--- src/rtl/ps_pkg.sv ---
// Shared program-sequencer definitions: instruction width, compute opcode field and the
// fetch FSM state encoding.
package ps_pkg;

    localparam int unsigned INST_W      = 48;
    localparam int unsigned OPC_HI      = 47;
    localparam int unsigned OPC_LO      = 45;
    localparam logic [2:0]  OPC_COMPUTE = 3'b001;

    typedef enum logic [1:0] {
        StIdle,
        StReq,
        StDrop
    } fetch_st_e;

    function automatic logic is_compute(input logic [INST_W-1:0] inst);
        return inst[OPC_HI:OPC_LO] == OPC_COMPUTE;
    endfunction

endpackage

--- src/rtl/ps_inst_fetch_if.sv ---
// Fetch-stage bus: program-memory handshake, jump redirect and decoder-facing issue signals.
interface ps_inst_fetch_if #(
    parameter int unsigned PC_W = 16
);

    logic                        pm_req;
    logic [PC_W-1:0]             pm_addr;
    logic                        pm_ack;
    logic [ps_pkg::INST_W-1:0]   pm_rdata;
    logic                        stall;
    logic                        jmp_en;
    logic [PC_W-1:0]             jmp_addr;
    logic                        iss_vld;
    logic [ps_pkg::INST_W-1:0]   iss_inst;
    logic [PC_W-1:0]             iss_pc;
    logic                        cpt_en;
    logic                        bt_26;
    logic [20:0]                 bt_5t25;

    modport master (
        output pm_req, pm_addr, iss_vld, iss_inst, iss_pc, cpt_en, bt_26, bt_5t25,
        input  pm_ack, pm_rdata, stall, jmp_en, jmp_addr
    );

    modport slave (
        input  pm_req, pm_addr, iss_vld, iss_inst, iss_pc, cpt_en, bt_26, bt_5t25,
        output pm_ack, pm_rdata, stall, jmp_en, jmp_addr
    );

endinterface

--- src/rtl/ps_fetch_fifo.sv ---
// Synchronous FIFO holding fetched {word, pc} entries; flush empties it in a single cycle.
module ps_fetch_fifo #(
    parameter int unsigned DEPTH = 4,
    parameter int unsigned WIDTH = 64
) (
    input  logic                     clk,
    input  logic                     rst,
    input  logic                     push_i,
    input  logic [WIDTH-1:0]         push_data_i,
    input  logic                     pop_i,
    input  logic                     flush_i,
    output logic [WIDTH-1:0]         head_o,
    output logic                     full_o,
    output logic                     empty_o,
    output logic [$clog2(DEPTH):0]   free_o
);

    localparam int unsigned AW = $clog2(DEPTH);

    logic [AW:0]      wptr_q, wptr_d, rptr_q, rptr_d;
    logic [AW:0]      count;
    logic [WIDTH-1:0] mem_q [DEPTH];

    // Pointers carry one extra wrap bit so full and empty are distinguishable.
    assign count   = wptr_q - rptr_q;
    assign full_o  = count == (AW+1)'(DEPTH);
    assign empty_o = count == '0;
    assign free_o  = (AW+1)'(DEPTH) - count;
    assign head_o  = mem_q[rptr_q[AW-1:0]];

    always_comb begin
        wptr_d = wptr_q;
        rptr_d = rptr_q;
        if (flush_i) begin
            wptr_d = '0;
            rptr_d = '0;
        end else begin
            if (push_i) wptr_d = wptr_q + (AW+1)'(1);
            if (pop_i)  rptr_d = rptr_q + (AW+1)'(1);
        end
    end

    always_ff @(posedge clk or negedge rst) begin
        if (!rst) begin
            wptr_q <= '0;
            rptr_q <= '0;
        end else begin
            wptr_q <= wptr_d;
            rptr_q <= rptr_d;
        end
    end

    always_ff @(posedge clk) begin
        if (push_i && !flush_i) mem_q[wptr_q[AW-1:0]] <= push_data_i;
    end

endmodule

--- src/rtl/ps_inst_fetch.sv ---
// Fetch/issue stage ahead of the compute decoder. Define PS_FETCH_BYPASS_EN to let an acked
// word load an empty issue register directly instead of passing through the FIFO.
module ps_inst_fetch
    import ps_pkg::*;
#(
    parameter int unsigned PC_W  = 16,
    parameter int unsigned DEPTH = 4
) (
    input logic             clk,
    input logic             rst,
    ps_inst_fetch_if.master bus
);

    localparam int unsigned ENT_W = INST_W + PC_W;
    localparam int unsigned CNT_W = $clog2(DEPTH) + 1;

    fetch_st_e         st_q, st_d;
    logic [PC_W-1:0]   fpc_q, fpc_d, drop_addr_q, drop_addr_d;
    logic              iss_vld_q, iss_vld_d;
    logic [INST_W-1:0] iss_inst_q, iss_inst_d;
    logic [PC_W-1:0]   iss_pc_q, iss_pc_d;

    logic              ack_take, consume, can_load, bypass, push, pop;
    logic              fifo_full, fifo_empty;
    logic [CNT_W-1:0]  fifo_free, free_after;
    logic [ENT_W-1:0]  fifo_head;
    logic [INST_W-1:0] inst_out;
    logic              compute;

    ps_fetch_fifo #(
        .DEPTH(DEPTH),
        .WIDTH(ENT_W)
    ) u_fifo (
        .clk        (clk),
        .rst        (rst),
        .push_i     (push),
        .push_data_i({bus.pm_rdata, fpc_q}),
        .pop_i      (pop),
        .flush_i    (bus.jmp_en),
        .head_o     (fifo_head),
        .full_o     (fifo_full),
        .empty_o    (fifo_empty),
        .free_o     (fifo_free)
    );

    assign ack_take = (st_q == StReq) && bus.pm_ack && !bus.jmp_en;
    assign consume  = iss_vld_q && !bus.stall;
    assign can_load = !iss_vld_q || consume;
`ifdef PS_FETCH_BYPASS_EN
    assign bypass = ack_take && fifo_empty && can_load;
`else
    assign bypass = 1'b0;
`endif
    assign push       = ack_take && !bypass;
    assign pop        = !bus.jmp_en && can_load && !fifo_empty;
    assign free_after = fifo_free - CNT_W'(push) + CNT_W'(pop);

    always_comb begin
        st_d        = st_q;
        fpc_d       = fpc_q;
        drop_addr_d = drop_addr_q;
        unique case (st_q)
            StIdle: begin
                if (bus.jmp_en) fpc_d = bus.jmp_addr;
                if (bus.jmp_en || !fifo_full) st_d = StReq;
            end
            StReq: begin
                if (bus.jmp_en) begin
                    fpc_d = bus.jmp_addr;
                    // Outstanding request must still be acked; remember its address.
                    if (!bus.pm_ack) begin
                        drop_addr_d = fpc_q;
                        st_d        = StDrop;
                    end
                end else if (bus.pm_ack) begin
                    fpc_d = fpc_q + PC_W'(1);
                    st_d  = (free_after != '0) ? StReq : StIdle;
                end
            end
            StDrop: begin
                if (bus.jmp_en) fpc_d = bus.jmp_addr;
                if (bus.pm_ack) st_d = StReq;
            end
            default: st_d = StIdle;
        endcase
    end

    always_comb begin
        iss_vld_d  = iss_vld_q;
        iss_inst_d = iss_inst_q;
        iss_pc_d   = iss_pc_q;
        if (bus.jmp_en) begin
            iss_vld_d = 1'b0;
        end else if (pop) begin
            iss_vld_d              = 1'b1;
            {iss_inst_d, iss_pc_d} = fifo_head;
        end else if (bypass) begin
            iss_vld_d  = 1'b1;
            iss_inst_d = bus.pm_rdata;
            iss_pc_d   = fpc_q;
        end else if (consume) begin
            iss_vld_d = 1'b0;
        end
    end

    always_ff @(posedge clk or negedge rst) begin
        if (!rst) begin
            st_q        <= StIdle;
            fpc_q       <= '0;
            drop_addr_q <= '0;
            iss_vld_q   <= 1'b0;
            iss_inst_q  <= '0;
            iss_pc_q    <= '0;
        end else begin
            st_q        <= st_d;
            fpc_q       <= fpc_d;
            drop_addr_q <= drop_addr_d;
            iss_vld_q   <= iss_vld_d;
            iss_inst_q  <= iss_inst_d;
            iss_pc_q    <= iss_pc_d;
        end
    end

    assign inst_out     = iss_vld_q ? iss_inst_q : '0;
    assign compute      = is_compute(inst_out);
    assign bus.pm_req   = st_q != StIdle;
    assign bus.pm_addr  = (st_q == StReq) ? fpc_q : (st_q == StDrop) ? drop_addr_q : '0;
    assign bus.iss_vld  = iss_vld_q;
    assign bus.iss_inst = inst_out;
    assign bus.iss_pc   = iss_vld_q ? iss_pc_q : '0;
    // Combinational in stall so the decoder sees the consume in the same cycle.
    assign bus.cpt_en   = iss_vld_q && compute && !bus.stall;
    assign bus.bt_26    = compute && inst_out[26];
    assign bus.bt_5t25  = compute ? inst_out[25:5] : '0;

endmodule

--- src/flat_wrapper.sv ---
// flat-port wrapper written by rule: the top's interface ports become plain ports
module ps_inst_fetch_flat import ps_pkg::*;
#(
    parameter int unsigned PC_W  = 16,
    parameter int unsigned DEPTH = 4
)
  (clk, rst, bus_pm_req, bus_pm_addr, bus_iss_vld, bus_iss_inst, bus_iss_pc, bus_cpt_en, bus_bt_26, bus_bt_5t25, bus_pm_ack, bus_pm_rdata, bus_stall, bus_jmp_en, bus_jmp_addr);
  ps_inst_fetch_if #(.PC_W(PC_W)) bus_i ();
  input logic clk;
  input logic rst;
  output wire logic [$bits(bus_i.pm_req)-1:0] bus_pm_req;
  output wire logic [$bits(bus_i.pm_addr)-1:0] bus_pm_addr;
  output wire logic [$bits(bus_i.iss_vld)-1:0] bus_iss_vld;
  output wire logic [$bits(bus_i.iss_inst)-1:0] bus_iss_inst;
  output wire logic [$bits(bus_i.iss_pc)-1:0] bus_iss_pc;
  output wire logic [$bits(bus_i.cpt_en)-1:0] bus_cpt_en;
  output wire logic [$bits(bus_i.bt_26)-1:0] bus_bt_26;
  output wire logic [$bits(bus_i.bt_5t25)-1:0] bus_bt_5t25;
  input wire logic [$bits(bus_i.pm_ack)-1:0] bus_pm_ack;
  input wire logic [$bits(bus_i.pm_rdata)-1:0] bus_pm_rdata;
  input wire logic [$bits(bus_i.stall)-1:0] bus_stall;
  input wire logic [$bits(bus_i.jmp_en)-1:0] bus_jmp_en;
  input wire logic [$bits(bus_i.jmp_addr)-1:0] bus_jmp_addr;
  assign bus_pm_req = bus_i.pm_req;
  assign bus_pm_addr = bus_i.pm_addr;
  assign bus_iss_vld = bus_i.iss_vld;
  assign bus_iss_inst = bus_i.iss_inst;
  assign bus_iss_pc = bus_i.iss_pc;
  assign bus_cpt_en = bus_i.cpt_en;
  assign bus_bt_26 = bus_i.bt_26;
  assign bus_bt_5t25 = bus_i.bt_5t25;
  assign bus_i.pm_ack = bus_pm_ack;
  assign bus_i.pm_rdata = bus_pm_rdata;
  assign bus_i.stall = bus_stall;
  assign bus_i.jmp_en = bus_jmp_en;
  assign bus_i.jmp_addr = bus_jmp_addr;
  ps_inst_fetch #(.PC_W(PC_W), .DEPTH(DEPTH)) u_core (.clk(clk), .rst(rst), .bus(bus_i));
endmodule
--- config.mk ---
export PLATFORM = ihp-sg13g2
export DESIGN_NAME = ps_inst_fetch_flat
export DESIGN_NICKNAME = d
export VERILOG_FILES = /design/src/rtl/ps_pkg.sv /design/src/rtl/ps_inst_fetch_if.sv /design/src/rtl/ps_fetch_fifo.sv /design/src/rtl/ps_inst_fetch.sv /design/src/flat_wrapper.sv
export SDC_FILE = /design/constraint.sdc
export NUM_CORES = 1
export LEC_CHECK = 0
export ABC_AREA = 1
export BUFFER_PORTS_ARGS = -buffer_cell sg13g2_buf_4
export CORE_ASPECT_RATIO = 1.1
export CORE_UTILIZATION = 55
export DETAILED_ROUTE_END_ITERATION = 10
export GPL_TIMING_DRIVEN = 0
export PLACE_DENSITY = 0.73
export SETUP_SLACK_MARGIN = 0.2
export SLEW_MARGIN = 15
export SYNTH_ARGS = -nofsm -noshare
export SYNTH_HDL_FRONTEND = slang
export SYNTH_HIERARCHICAL = 1
export SYNTH_SLANG_ARGS = --single-unit
--- constraint.sdc ---
create_clock -name clk -period 4 [get_ports clk]
set_input_delay 1 -clock clk [delete_from_list [all_inputs] [get_ports clk]]
set_output_delay 1 -clock clk [all_outputs]
set_load 0.01 [all_outputs]
# Word-level counts from Yosys, hierarchy flattened
# Memory sizes are Yosys's and may differ from the RTL's. A register that Yosys moved wholly into a read port is not among the register bits.
# Index checks and enable logic that the tools add are counted.
word_totals:
  mem_count: 1
  wordCells: 80
  mem_bits_ro: 0
  regBits: 41
  output_inout_bits: 105
  in_bits: 69
  latchBits: 0
  mem_bits_rw: 256
memory_table:
  columns: ["memory", "depth", "width", "read_ports", "rd_ports_with_merged_regs", "write_ports", "line", "source"]
  rows:
  - ["u_core.u_fifo.mem_q", 4, 64, 1, 1, 1, "ps_fetch_fifo.sv:22", "logic [WIDTH-1:0] mem_q [DEPTH];"]
op_classes:
  bitwise: 2
  n_lt_le_gt_ge: 0
  reduce_logical: 30
  div_mod_pow: 0
  eq_ne: 9
  mul: 0
  addsub: 7
  shifts: 0
  mux: 25
ops:
  columns: ["op", "n"]
  rows:
  - ["16-bit two-way mux", 6]
  - ["48-bit two-way mux", 1]
  - ["16-bit case mux with 2 select lines", 1]
  - ["21-bit two-way mux", 1]
  - ["16-bit by 1-bit adder with 16-bit output, second input constant", 1]
  - ["3-bit two-way mux", 4]
  - ["2-bit two-way mux", 5]
  - ["1-bit logical AND", 9]
  - ["2-bit nonzero test", 4]
  - ["3-bit by 1-bit adder with 3-bit output, second input constant", 2]
  - ["1-bit logical NOT", 6]
  - ["1-bit two-way mux", 6]
  - ["3-bit inequality test, second input constant", 2]
  - ["2-bit case mux with 3 select lines", 1]
  - ["3-bit AND reduction", 2]
  - ["3-bit nonzero test", 2]
  - ["2-bit by 1-bit inequality test with 1-bit output, second input constant", 2]
  - ["4-bit AND reduction", 1]
  - ["3-bit by 1-bit adder with 3-bit output", 1]
  - ["3-bit by 1-bit equality test with 1-bit output, second input constant", 1]
  - ["3-bit equality test, second input constant", 1]
  - ["3-bit logical NOT", 1]
  - ["3-bit by 1-bit subtractor with 3-bit output", 1]
  - ["3-bit subtractor", 1]
  - ["9 further kinds", 11]

# Depth between registers and ports, before layout
# Gate-level depths: netlist of the first run.
logic_depth:
  ltp_word: 11
  ltp_mapped: 17

# Modules after synthesis
# Netlist of the first run, hierarchy kept.
by_module_without_submodules:
  columns: ["mod", "n_inst", "seq_area_each_um2", "area_each_um2", "cells_per_inst"]
  rows:
  - ["ps_fetch_fifo", 1, 12835.1, 22410.9, 1243]
  - ["ps_inst_fetch", 1, 4849.9, 8966.5, 551]

# Worst setup path before layout of the first run
# Ideal clock, no wire load.
synth_path:
  kind: "input -> output"
  from: "in bus_stall"
  to: "out bus_cpt_en"
  t_arrival_ns: 1.088
  slack_ns: 1.912
  t_required_ns: 3.000
  stages: 1
  path_cell_list: "nor2_1"
synth_between:
  elab_chain_cells: 2
synth_rtl:
  columns: ["item", "line", "source"]
  rows:
  - ["start, declared", "flat_wrapper.sv:21", "input wire logic [$bits(bus_i.stall)-1:0] bus_stall;"]
  - ["1-bit logical NOT", "ps_inst_fetch.sv:132", "assign bus.cpt_en = iss_vld_q && compute && !bus.stall;"]
  - ["1-bit logical AND", "ps_inst_fetch.sv:132", null]
  - ["end, declared", "flat_wrapper.sv:16", "output wire logic [$bits(bus_i.cpt_en)-1:0] bus_cpt_en;"]
# Every way passes these cells.

# Worst setup path after layout of the first run
layout_path:
  from: "reg u_core.iss_vld_q (netlist: u_core/bus.iss_vld)"
  to: "out bus_bt_5t25[16]"
layout_between:
  elab_chain_cells: 3
layout_rtl:
  columns: ["item", "line", "source"]
  rows:
  - ["start, declared", "ps_inst_fetch.sv:19", "logic iss_vld_q, iss_vld_d;"]
  - ["start signal, assigned", "ps_inst_fetch.sv:118", "iss_vld_q <= iss_vld_d;"]
  - ["48-bit two-way mux *", "ps_inst_fetch.sv:124", "assign inst_out = iss_vld_q ? iss_inst_q : '0;"]
  - ["3-bit by 1-bit equality test with 1-bit output", "ps_pkg.sv:17", "return inst[OPC_HI:OPC_LO] == OPC_COMPUTE;"]
  - ["21-bit two-way mux *", "ps_inst_fetch.sv:134", "assign bus.bt_5t25 = compute ? inst_out[25:5] : '0;"]
  - ["end, declared", "flat_wrapper.sv:18", "output wire logic [$bits(bus_i.bt_5t25)-1:0] bus_bt_5t25;"]
# Mark *: on every way between the ends. The rest lies on a longest branch, timed or not.

==> impl_metrics.env, run 1 <==
export IMPL_fin_nets=2483
export IMPL_clock_fmax_mhz=319
export IMPL_max_slew_margin=0.769
export IMPL_synth_common_cells="o21ai_1 (382), dfrbpq_1 (361), nand2_1 (334)"
export IMPL_status="completed"
export IMPL_leakage_nw=1340
export IMPL_setup_tns_ns=0
export IMPL_ys_warnings_count=5
export IMPL_tightest_slew_ns=0.579
export IMPL_wirelength_mm=69.0
export IMPL_path_max_fanout=8
export IMPL_finClkSkew_ns=0.0124
export IMPL_r2r_cells=17
export IMPL_synth_cells=1794
export IMPL_r2r_slack_ns=1.28
export IMPL_max_stage_delay_ns=0.33
export IMPL_cts_resized=0
export IMPL_cts_buffers=55
export IMPL_crit_top_cell="buf_1"
export IMPL_seq_area_frac_synth=0.564
export IMPL_cts_root_buf="buf_8"
export IMPL_drv_fanout=0
export IMPL_io_pins=174
export IMPL_path_clk_slew_ns=0.03
export IMPL_maxSlewViolCount=0
export IMPL_drc=0
export IMPL_antenna_found_initial=0
export IMPL_io_buffer_count=173
export IMPL_viasPerCell=5.88
export IMPL_muxShareOfSynthArea=0.0370
export IMPL_ant_nets=0
export IMPL_synth_compound_area_frac=0.168
export IMPL_slowest_stage="buf_1"
export IMPL_pre_cts_ws_ns=0.826
export IMPL_drive_gt1_frac=0.183
export IMPL_rows=65
export IMPL_finalWeightedCongestion=0.491
export IMPL_synth_xor_area_share=0.00278
export IMPL_r2r_end="u_core/u_fifo/mem_q[3][35]"
export IMPL_total_power_mw=12.5
export IMPL_grt_util_all_layers=0.119
export IMPL_dieHeight_microns=286
export IMPL_tap_cells=0
export IMPL_synthSimpleGateAreaFrac=0.133
export IMPL_synthesis_area_sq_um=31400
export IMPL_cap_violations=0
export IMPL_finalCriticalPeriod_ns=3.14
export IMPL_postCtsSetupBuffers=0
export IMPL_crit_reg2reg_launch="u_core/st_q[0]"
export IMPL_synth_comb_area_leader="compound AO/OA/AOI/OAI gates"
export IMPL_cts_sinks=361
export IMPL_holdWs_ns=0.287
export IMPL_clockBufferDepth=3
export IMPL_clock_latency_ns=0.32
export IMPL_crit_chain="buf_1 > buf_1 > nand2_1 > inv_1 > nand2_1 > buf_1 > buf_1 > nor2b_1 > buf_4"
export IMPL_dr_first_iter_drc_count=733
export IMPL_synth_most_common_cell="o21ai_1"
export IMPL_yosysTopAreaCell="dfrbpq_1"
export IMPL_yosysUniqueCellTypes=29
export IMPL_htree_levels=3
export IMPL_grt_overflow=0
export IMPL_antenna_cells=0
export IMPL_finalHoldViolations=0
export IMPL_critical_path_class="flop to output port"
export IMPL_critical_path_arrival_ns=2.14
export IMPL_hold_buffers=0
export IMPL_cellPowerDensity_nw_per_um2=320
export IMPL_crit_path_start="u_core/bus.iss_vld"
export IMPL_areaGrowthSynthToFinish_pct=24.8
export IMPL_setup_ws_ns=0.864
export IMPL_dieArea_sq_um=75000
export IMPL_min_path_type="flop to flop"
export IMPL_critical_path_startpoint_type="flop"
export IMPL_initial_utilization=0.563
export IMPL_synth_top_area_share=0.564
export IMPL_wl_per_cell_microns=28.6
export IMPL_first_pass_iters=5
export IMPL_cp_required_ns=3.00
export IMPL_cts_tree="done"
export IMPL_grt_pass1_wl_mm=104
export IMPL_grt_max_degree=11
export IMPL_grt_pass1_vias=14600
export IMPL_crit_path_end="bus_bt_5t25[16]"
export IMPL_vdd_ir_drop_max_v=0.00750
export IMPL_synth_seq_cells=361
export IMPL_end_kind="output port"
export IMPL_netlist_top_cells_area="dfrbpq_1 (56%), o21ai_1 (11%), nand2_1 (7.7%), mux2_1 (3.7%), buf_8 (3.2%)"
export IMPL_coreArea_sq_um=55800
export IMPL_die_w_microns=263
export IMPL_rsz0062_at_grt="false"
export IMPL_vias=14200
export IMPL_finalCritPeriodShare=0.784
export IMPL_setup_violations=0
export IMPL_post_dp_hpwl_mm=53.0
export IMPL_avgSynthCellArea_sq_um=17.5
export IMPL_synth_ff_type="dfrbpq_1"
==> metal layers <==
| metal | wire [microns] | vias up | global-route usage | part of all wire |
|---|---|---|---|---|
| Metal5 | 0 | - | 0 | 0 |
| Metal1 | - | 7213 | - | - |
| Metal2 | 35300 | 6598 | 0.288 | 0.51 |
| Metal3 | 30500 | 396 | 0.192 | 0.44 |
| Metal4 | 3230 | 0 | 0.00628 | 0.047 |
==> flip-flops by register name, summed over array words and instances, names as in the netlist <==
name	count
u_core/u_fifo/mem_q	256
u_core/iss_inst_q	48
u_core/drop_addr_q	16
u_core/fpc_q	16
u_core/iss_pc_q	16
u_core/u_fifo/rptr_q	3
u_core/u_fifo/wptr_q	3
u_core/st_q	2
u_core/bus.iss_vld	1
==> stage by stage <==
| step | util | area (sq um) | cells |
|---|---|---|---|
| 4_1_cts | 0.702 | 39200 | 2415 |
| 2_1_floorplan | - | 33200 | 2049 |
| 3_5_place_dp | 0.658 | 36700 | 2356 |
| 6_report | 0.702 | 39200 | 2416 |
| 3_3_place_gp | 0.641 | 35700 | 2222 |
| 5_1_grt | 0.702 | 39200 | 2416 |
==> worst min path at each step <==
stage	start	to	slack, ns	cells after the start
after floorplan	u_core/u_fifo/mem_q[2][10]	u_core/u_fifo/mem_q[2][10]	0.27	2
after global placement	u_core/u_fifo/mem_q[2][47]	u_core/u_fifo/mem_q[2][47]	0.28	2
after detailed placement	u_core/drop_addr_q[7]	u_core/drop_addr_q[7]	0.28	2
after CTS	u_core/u_fifo/mem_q[2][38]	u_core/u_fifo/mem_q[2][38]	0.29	2
after global routing	u_core/u_fifo/mem_q[2][37]	u_core/u_fifo/mem_q[2][37]	0.30	2
final	u_core/u_fifo/mem_q[1][40]	u_core/u_fifo/mem_q[1][40]	0.29	2
==> worst max-delay path, delay by kind of cell (launching register included) <==
family,cells,cell delay [ns]
DFF,1,0.24
buffers and inverters,6,1.15
and+or+nand+nor,3,0.43
==> layout make-up <==
cell class	instances	area [sq um]
clock buffer	58	2430
clock inverter	1	5.44
tie	256	1860
timing repair buffer	308	3490
buffer	122	2040
sequential	361	17700
multi-input combinational	1138	10700
inverter	172	956
fill	2566	16600
==> power breakdown <==
group	internal, mW	switching (mW)	total, mW
combinational	1.23	1.48	2.71
sequential	6.41	0.420	6.83
clock	1.94	1.04	2.98
==> kinds of logic after synthesis <==
logic type,count (synthesis)
compound gates,537
xor+xnor,6
buf+inv,294
flops,361
mux,64
other cells,1
simple gates,531
==> layout by cell type (no fill, tap or decap) <==
master	instances
tiehi	256
nor2b_1	23
xnor2_1	4
a21oi_2	50
nor3_1	2
a22oi_1	72
mux2_1	64
nand3_1	11
nor3_2	3
o21ai_1	382
buf_4	192
nand2_2	3
nor2_2	53
a21o_1	1
xor2_1	2
nor2_1	97
nand4_1	3
dfrbpq_1	361
nand2_1	334
inv_1	164
buf_8	52
a21oi_1	32
buf_16	56
inv_4	1
buf_1	163
buf_2	25
inv_2	8
nand2b_1	1
and3_1	1
Note: power is estimated with default switching activity, not from simulation.
==> run 2: changes to the inputs <==
CORE_UTILIZATION = 53   (was 55)
PLACE_DENSITY = 0.74   (was 0.73)
clock period = 2.8 ns   (was 4 ns; I/O delays follow)
==> run 2 against run 1 <==
Register-to-register slack worse by 0.88 ns. Die area grew 3.3%. Sequential power grew 43%. Critical path depth grew 8. Combinational power increased by 43%. Largest power group unchanged.
==> impl_metrics.env, run 2 (same netlist as run 1, synthesis figures left out) <==
export IMPL_finalHoldViolations=0
export IMPL_path_clk_slew_ns=0.03
export IMPL_fillers=2805
export IMPL_largest_reg_flops=256
export IMPL_antenna_found_initial=0
export IMPL_crit_reg2reg_launch="u_core/st_q[0]"
export IMPL_antenna_cells=0
export IMPL_postCtsSetupBuffers=0
export IMPL_post_dp_hpwl_mm=53.3
export IMPL_grt_max_degree=9
export IMPL_path_max_fanout=8
export IMPL_multi_input_area_sq_um=10700
export IMPL_r2r_cells=17
export IMPL_cts_buffers=55
export IMPL_drv_fanout=0
export IMPL_cts_tree="done"
export IMPL_htree_levels=3
export IMPL_dieArea_sq_um=77500
export IMPL_grt_pass1_wl_mm=104
export IMPL_r2r_slack_ns=0.40
export IMPL_finalWeightedCongestion=0.526
export IMPL_total_power_mw=17.9
export IMPL_io_pins=174
export IMPL_rsz0062_at_grt="false"
export IMPL_cellPowerDensity_nw_per_um2=456
export IMPL_grt_pass1_vias=14400
export IMPL_rows=67
export IMPL_finClkSkew_ns=0.0112
export IMPL_critical_path_class="flop to flop"
export IMPL_final_area_sq_um=39200
export IMPL_areaGrowthSynthToFinish_pct=24.9
export IMPL_crit_chain="inv_1 > nor2_1 > inv_1 > buf_1 > nor2_2 > inv_2 > nor2_1 > inv_4 > nor2_2 > inv_2 > nor2_2 > buf_16 > buf_2 > buf_16 > buf_2 > nor2_2 > a21oi_2"
export IMPL_crit_top_cell="nor2_2"
export IMPL_status="completed"
export IMPL_r2r_end="u_core/u_fifo/mem_q[3][31]"
export IMPL_viasPerCell=5.88
export IMPL_tap_cells=0
export IMPL_clock_latency_ns=0.32
export IMPL_finalCriticalPeriod_ns=2.40
export IMPL_critical_path_arrival_ns=2.59
export IMPL_first_pass_iters=5
export IMPL_grt_util_all_layers=0.114
export IMPL_max_slew_margin=0.858
export IMPL_mostFrequentLayoutCells="o21ai_1 (382), dfrbpq_1 (361), nand2_1 (333)"
export IMPL_vdd_ir_drop_max_v=0.00559
export IMPL_grt_overflow=0
export IMPL_seqCellArea_sq_um=17700
export IMPL_critical_path_startpoint_type="flop"
export IMPL_mostFrequentLayoutCell="o21ai_1"
export IMPL_dieHeight_microns=290
export IMPL_clock_fmax_mhz=416
export IMPL_crit_path_end="u_core/u_fifo/mem_q[3][31]"
export IMPL_maxSlewViolCount=0
export IMPL_setup_tns_ns=0
export IMPL_finalCritPeriodShare=0.858
export IMPL_min_path_type="flop to flop"
export IMPL_cp_required_ns=2.99
export IMPL_leakage_nw=1500
export IMPL_slowest_stage="buf_2"
export IMPL_coreArea_sq_um=58600
export IMPL_fin_nets=2484
export IMPL_io_buffer_count=173
export IMPL_ant_nets=0
export IMPL_end_kind="flop"
export IMPL_dpl_cell_count=2358
export IMPL_die_w_microns=267
export IMPL_initial_utilization=0.536
export IMPL_drive_gt1_frac=0.190
export IMPL_tightest_slew_ns=0.356
export IMPL_vias=14200
export IMPL_fin_cells=2417
export IMPL_max_stage_delay_ns=0.27
export IMPL_wirelength_mm=68.9
export IMPL_cts_root_buf="buf_8"
export IMPL_setup_violations=0
export IMPL_clockBufferDepth=3
export IMPL_cap_violations=0
export IMPL_drc=0
export IMPL_post_dp_cell_area_sq_um=36700
export IMPL_cts_sinks=361
export IMPL_dr_first_iter_drc_count=929
export IMPL_crit_path_start="u_core/st_q[0]"
export IMPL_wl_per_cell_microns=28.5
[run 2: cell count changes in the layout (fill, tap and decap cells not counted)]
cell,previous run,this run
buf_1,163,150
buf_2,25,38
buf_4,192,193
inv_1,164,163
nand2_1,334,333
nand2_2,3,4
inv_2,8,9
[run 2: repair_timing]
action / CTS / global route
resized for setup: 2 / 15
setup endpoints to repair: 51 / 63
hold endpoints to repair: 0 / 0
hold buffers: 0 / 0
[run 2: per-layer routing]
| layer | routed length (microns) | global-route usage |
|---|---|---|
| Metal4 | 3180 | 0.00122 |
| Metal3 | 30600 | 0.183 |
| Metal5 | 36 | 0 |
| Metal2 | 35100 | 0.283 |
[run 2: worst min-delay path by stage]
stage                               start                          to  cells past startpoint
2_1_floorplan  u_core/u_fifo/mem_q[2][10]  u_core/u_fifo/mem_q[2][10]                      2
3_3_place_gp   u_core/u_fifo/mem_q[2][48]  u_core/u_fifo/mem_q[2][48]                      2
3_5_place_dp   u_core/u_fifo/mem_q[1][45]  u_core/u_fifo/mem_q[1][45]                      2
4_1_cts        u_core/u_fifo/mem_q[1][46]  u_core/u_fifo/mem_q[1][46]                      2
5_1_grt         u_core/u_fifo/mem_q[0][6]   u_core/u_fifo/mem_q[0][6]                      2
6_report       u_core/u_fifo/mem_q[1][33]  u_core/u_fifo/mem_q[1][33]                      2
[run 2: final cells by class]
type,instances,area share
Buffer,122,0.0520
Inverter,172,0.0244
Multi-Input combinational cell,1138,0.273
Sequential cell,361,0.451
Clock buffer,58,0.0621
Tie cell,256,0.0474
Timing Repair Buffer,309,0.0900
Clock inverter,1,0.000139
[run 2: power by group]
group / internal (mW) / total [mW] / switching, mW
Clock: 2.77 / 4.24 / 1.48
Combinational: 1.77 / 3.88 / 2.11
Sequential: 9.16 / 9.76 / 0.603
Total: 13.7 / 17.9 / 4.19
[run 2: metrics by stage]
| step | hold WS [ns] | utilization | worst slack [ns] |
|---|---|---|---|
| floorplan | 0.267 | - | 1.07 |
| global route | 0.298 | 0.669 | 0.204 |
| global placement | 0.277 | 0.610 | 0.409 |
| CTS | 0.290 | 0.669 | 0.212 |
| finish | 0.286 | 0.669 | 0.398 |
| detailed placement | 0.282 | 0.627 | -0.110 |
[run 2: worst max-delay path, delay by kind of cell (launching register included)]
kind / cells / cell delay (ns)
AOI/OAI and AO/OA: 1 / 0.06
buffers and inverters: 10 / 1.26
DFF: 1 / 0.21
and+or+nand+nor: 6 / 0.74
==> run 3: changes to the inputs <==
REMOVE_ABC_BUFFERS = 1   (was not set)
==> run 3 against run 2 <==
Sequential cell count did not move. Worst hold slack better by 0.0021 ns. Combinational power decreased by 3%. Cell count is 2.3% lower. First-iteration DRC count fell by 11%. Highest routed layer unchanged. Fmax is 1.3% lower. Critical path depth grew 3. Sequential power barely moved. Core utilization down 2.4 points. Count of clock-buffer cells in the layout did not move. Sequential share of layout area increased by 1.7 points. Register-to-register slack got worse by 0.03 ns.
==> impl_metrics.env, run 3 (same netlist as run 1, synthesis figures left out) <==
export IMPL_multi_input_area_sq_um=10700
export IMPL_clock_latency_ns=0.33
export IMPL_fillers=2867
export IMPL_setup_violations=0
export IMPL_fin_nets=2429
export IMPL_finalWeightedCongestion=0.521
export IMPL_finalCriticalPeriod_ns=2.43
export IMPL_switchingPower_mw=4.16
export IMPL_seqPwrFrac=0.548
export IMPL_path_buf_inv=14
export IMPL_grt_max_degree=9
export IMPL_critical_path_arrival_ns=2.62
export IMPL_drv_fanout=0
export IMPL_leakage_nw=1560
export IMPL_crit_top_cell="buf_2"
export IMPL_vias=13800
export IMPL_max_stage_delay_ns=0.21
export IMPL_mostFrequentLayoutCell="o21ai_1"
export IMPL_rows=67
export IMPL_critPathTopFamily="buffers and inverters"
export IMPL_cts_sinks=361
export IMPL_clockBufferDepth=3
export IMPL_grt_overflow=0
export IMPL_dieArea_sq_um=77500
export IMPL_tap_cells=0
export IMPL_post_dp_hpwl_mm=49.4
export IMPL_setup_ws_ns=0.367
export IMPL_holdWs_ns=0.288
export IMPL_finalHoldViolations=0
export IMPL_clock_fmax_mhz=411
export IMPL_finClkSkew_ns=0.00914
export IMPL_status="completed"
export IMPL_io_pins=174
export IMPL_path_clk_slew_ns=0.03
export IMPL_dieHeight_microns=290
export IMPL_grt_pass1_wl_mm=101
export IMPL_grt_pass1_vias=14100
export IMPL_vdd_ir_drop_max_v=0.00774
export IMPL_largest_reg_flops=256
export IMPL_min_path_type="flop to flop"
export IMPL_rsz0062_at_grt="false"
export IMPL_max_slew_margin=0.870
export IMPL_first_pass_iters=5
export IMPL_dr_first_iter_drc_count=831
export IMPL_cap_violations=0
export IMPL_drive_gt1_frac=0.172
export IMPL_p_int_mw=13.6
export IMPL_slowest_stage="dfrbpq_1"
export IMPL_finalCritPeriodShare=0.869
export IMPL_areaGrowthSynthToFinish_pct=20.4
export IMPL_critical_path_startpoint_type="flop"
export IMPL_final_area_sq_um=37800
export IMPL_die_w_microns=267
export IMPL_maxSlewViolCount=0
export IMPL_viasPerCell=5.86
export IMPL_ant_nets=0
export IMPL_drc=0
export IMPL_htree_levels=3
export IMPL_cts_tree="done"
export IMPL_cts_buffers=55
export IMPL_grt_util_all_layers=0.110
export IMPL_p_clk_frac=0.240
export IMPL_initial_utilization=0.536
export IMPL_netSwitchingFraction=0.234
export IMPL_coreArea_sq_um=58600
export IMPL_cp_required_ns=2.99
export IMPL_post_dp_cell_area_sq_um=35200
export IMPL_antenna_found_initial=0
export IMPL_pre_cts_ws_ns=-0.334
export IMPL_wl_per_cell_microns=28.0
export IMPL_path_max_fanout=8
export IMPL_wirelength_mm=66.0
export IMPL_cts_root_buf="buf_8"
export IMPL_io_buffer_count=173
export IMPL_cellPowerDensity_nw_per_um2=471
export IMPL_seqCellArea_sq_um=17700
export IMPL_crit_chain="inv_1 > nor2_1 > inv_1 > buf_1 > buf_2 > nor2_2 > buf_2 > buf_4 > inv_2 > buf_2 > nor2_2 > inv_4 > nor2_2 > nand3_1 > buf_2 > buf_2 > buf_1 > buf_2 > buf_2 > o21ai_1"
export IMPL_end_kind="flop"
export IMPL_share_comb_of_total_power=0.211
export IMPL_mostFrequentLayoutCells="o21ai_1 (382), dfrbpq_1 (361), nand2_1 (334)"
export IMPL_hold_buffers=0
export IMPL_antenna_cells=0
export IMPL_critical_path_class="flop to flop"
export IMPL_final_core_util=0.645
export IMPL_tightest_slew_ns=0.326
## run 3: power by group through the flow
stage          Combinational (mW)  Clock, mW  Sequential (mW)
6_report                     3.76       4.27             9.74
5_1_grt                      4.16       4.45             9.85
4_1_cts                      3.72       4.28             9.74
3_5_place_dp                 3.68          0             9.79
3_3_place_gp                 3.61          0             9.93
2_1_floorplan                2.39          0             9.68
## run 3: final timing paths
check	from	to	slack, ns	cells after the start
max in group asynchronous	rst	u_core/drop_addr_q[1]	1.13	5
worst max register to register	u_core/st_q[0]	u_core/u_fifo/mem_q[2][12]	0.37	20
min in group asynchronous	rst	u_core/iss_pc_q[4]	0.81	2
worst max-delay path	u_core/st_q[0]	u_core/u_fifo/mem_q[2][12]	0.37	20
worst min register to register	u_core/drop_addr_q[9]	u_core/drop_addr_q[9]	0.29	2
worst min-delay path	u_core/drop_addr_q[9]	u_core/drop_addr_q[9]	0.29	2
## run 3: cell type report
class | instances | share of cell area
clock inverter | 1 | 0.000144
inverter | 172 | 0.0253
sequential | 361 | 0.468
clock buffer | 58 | 0.0645
tie | 256 | 0.0492
timing repair buffer | 376 | 0.109
multi-input combinational | 1138 | 0.283
## run 3: per-layer routing
layer   wire (microns)  GRT usage  vias to the layer above
Metal1               -          -                     7101
Metal2           34200      0.267                     6401
Metal3           29900      0.179                      343
Metal4            1970    0.00194                        2
Metal5              16          0                        -
## run 3: stage by stage
stage	cells	setup TNS [ns]	power, mW
floorplan	1927	-467.90	12.1
global placement	2100	-1243.77	13.5
detailed placement	2301	-21.16	13.5
CTS	2361	0	17.8
global route	2362	0	18.5
finish	2362	0	17.8
## run 3: timing repair
action / 4_1_cts / 5_1_grt
setup buffers: 1 / 1
resized for setup: 46 / 20
setup endpoints to repair: 248 / 189
pin swaps: 1 / 2
## run 3: worst register-to-register path, delay by kind of cell, from the launching register on
kind / cells / stage delay, ns
buf+inv: 14 / 1.54
compound gates: 1 / 0.10
simple gates: 5 / 0.42
flops: 1 / 0.21
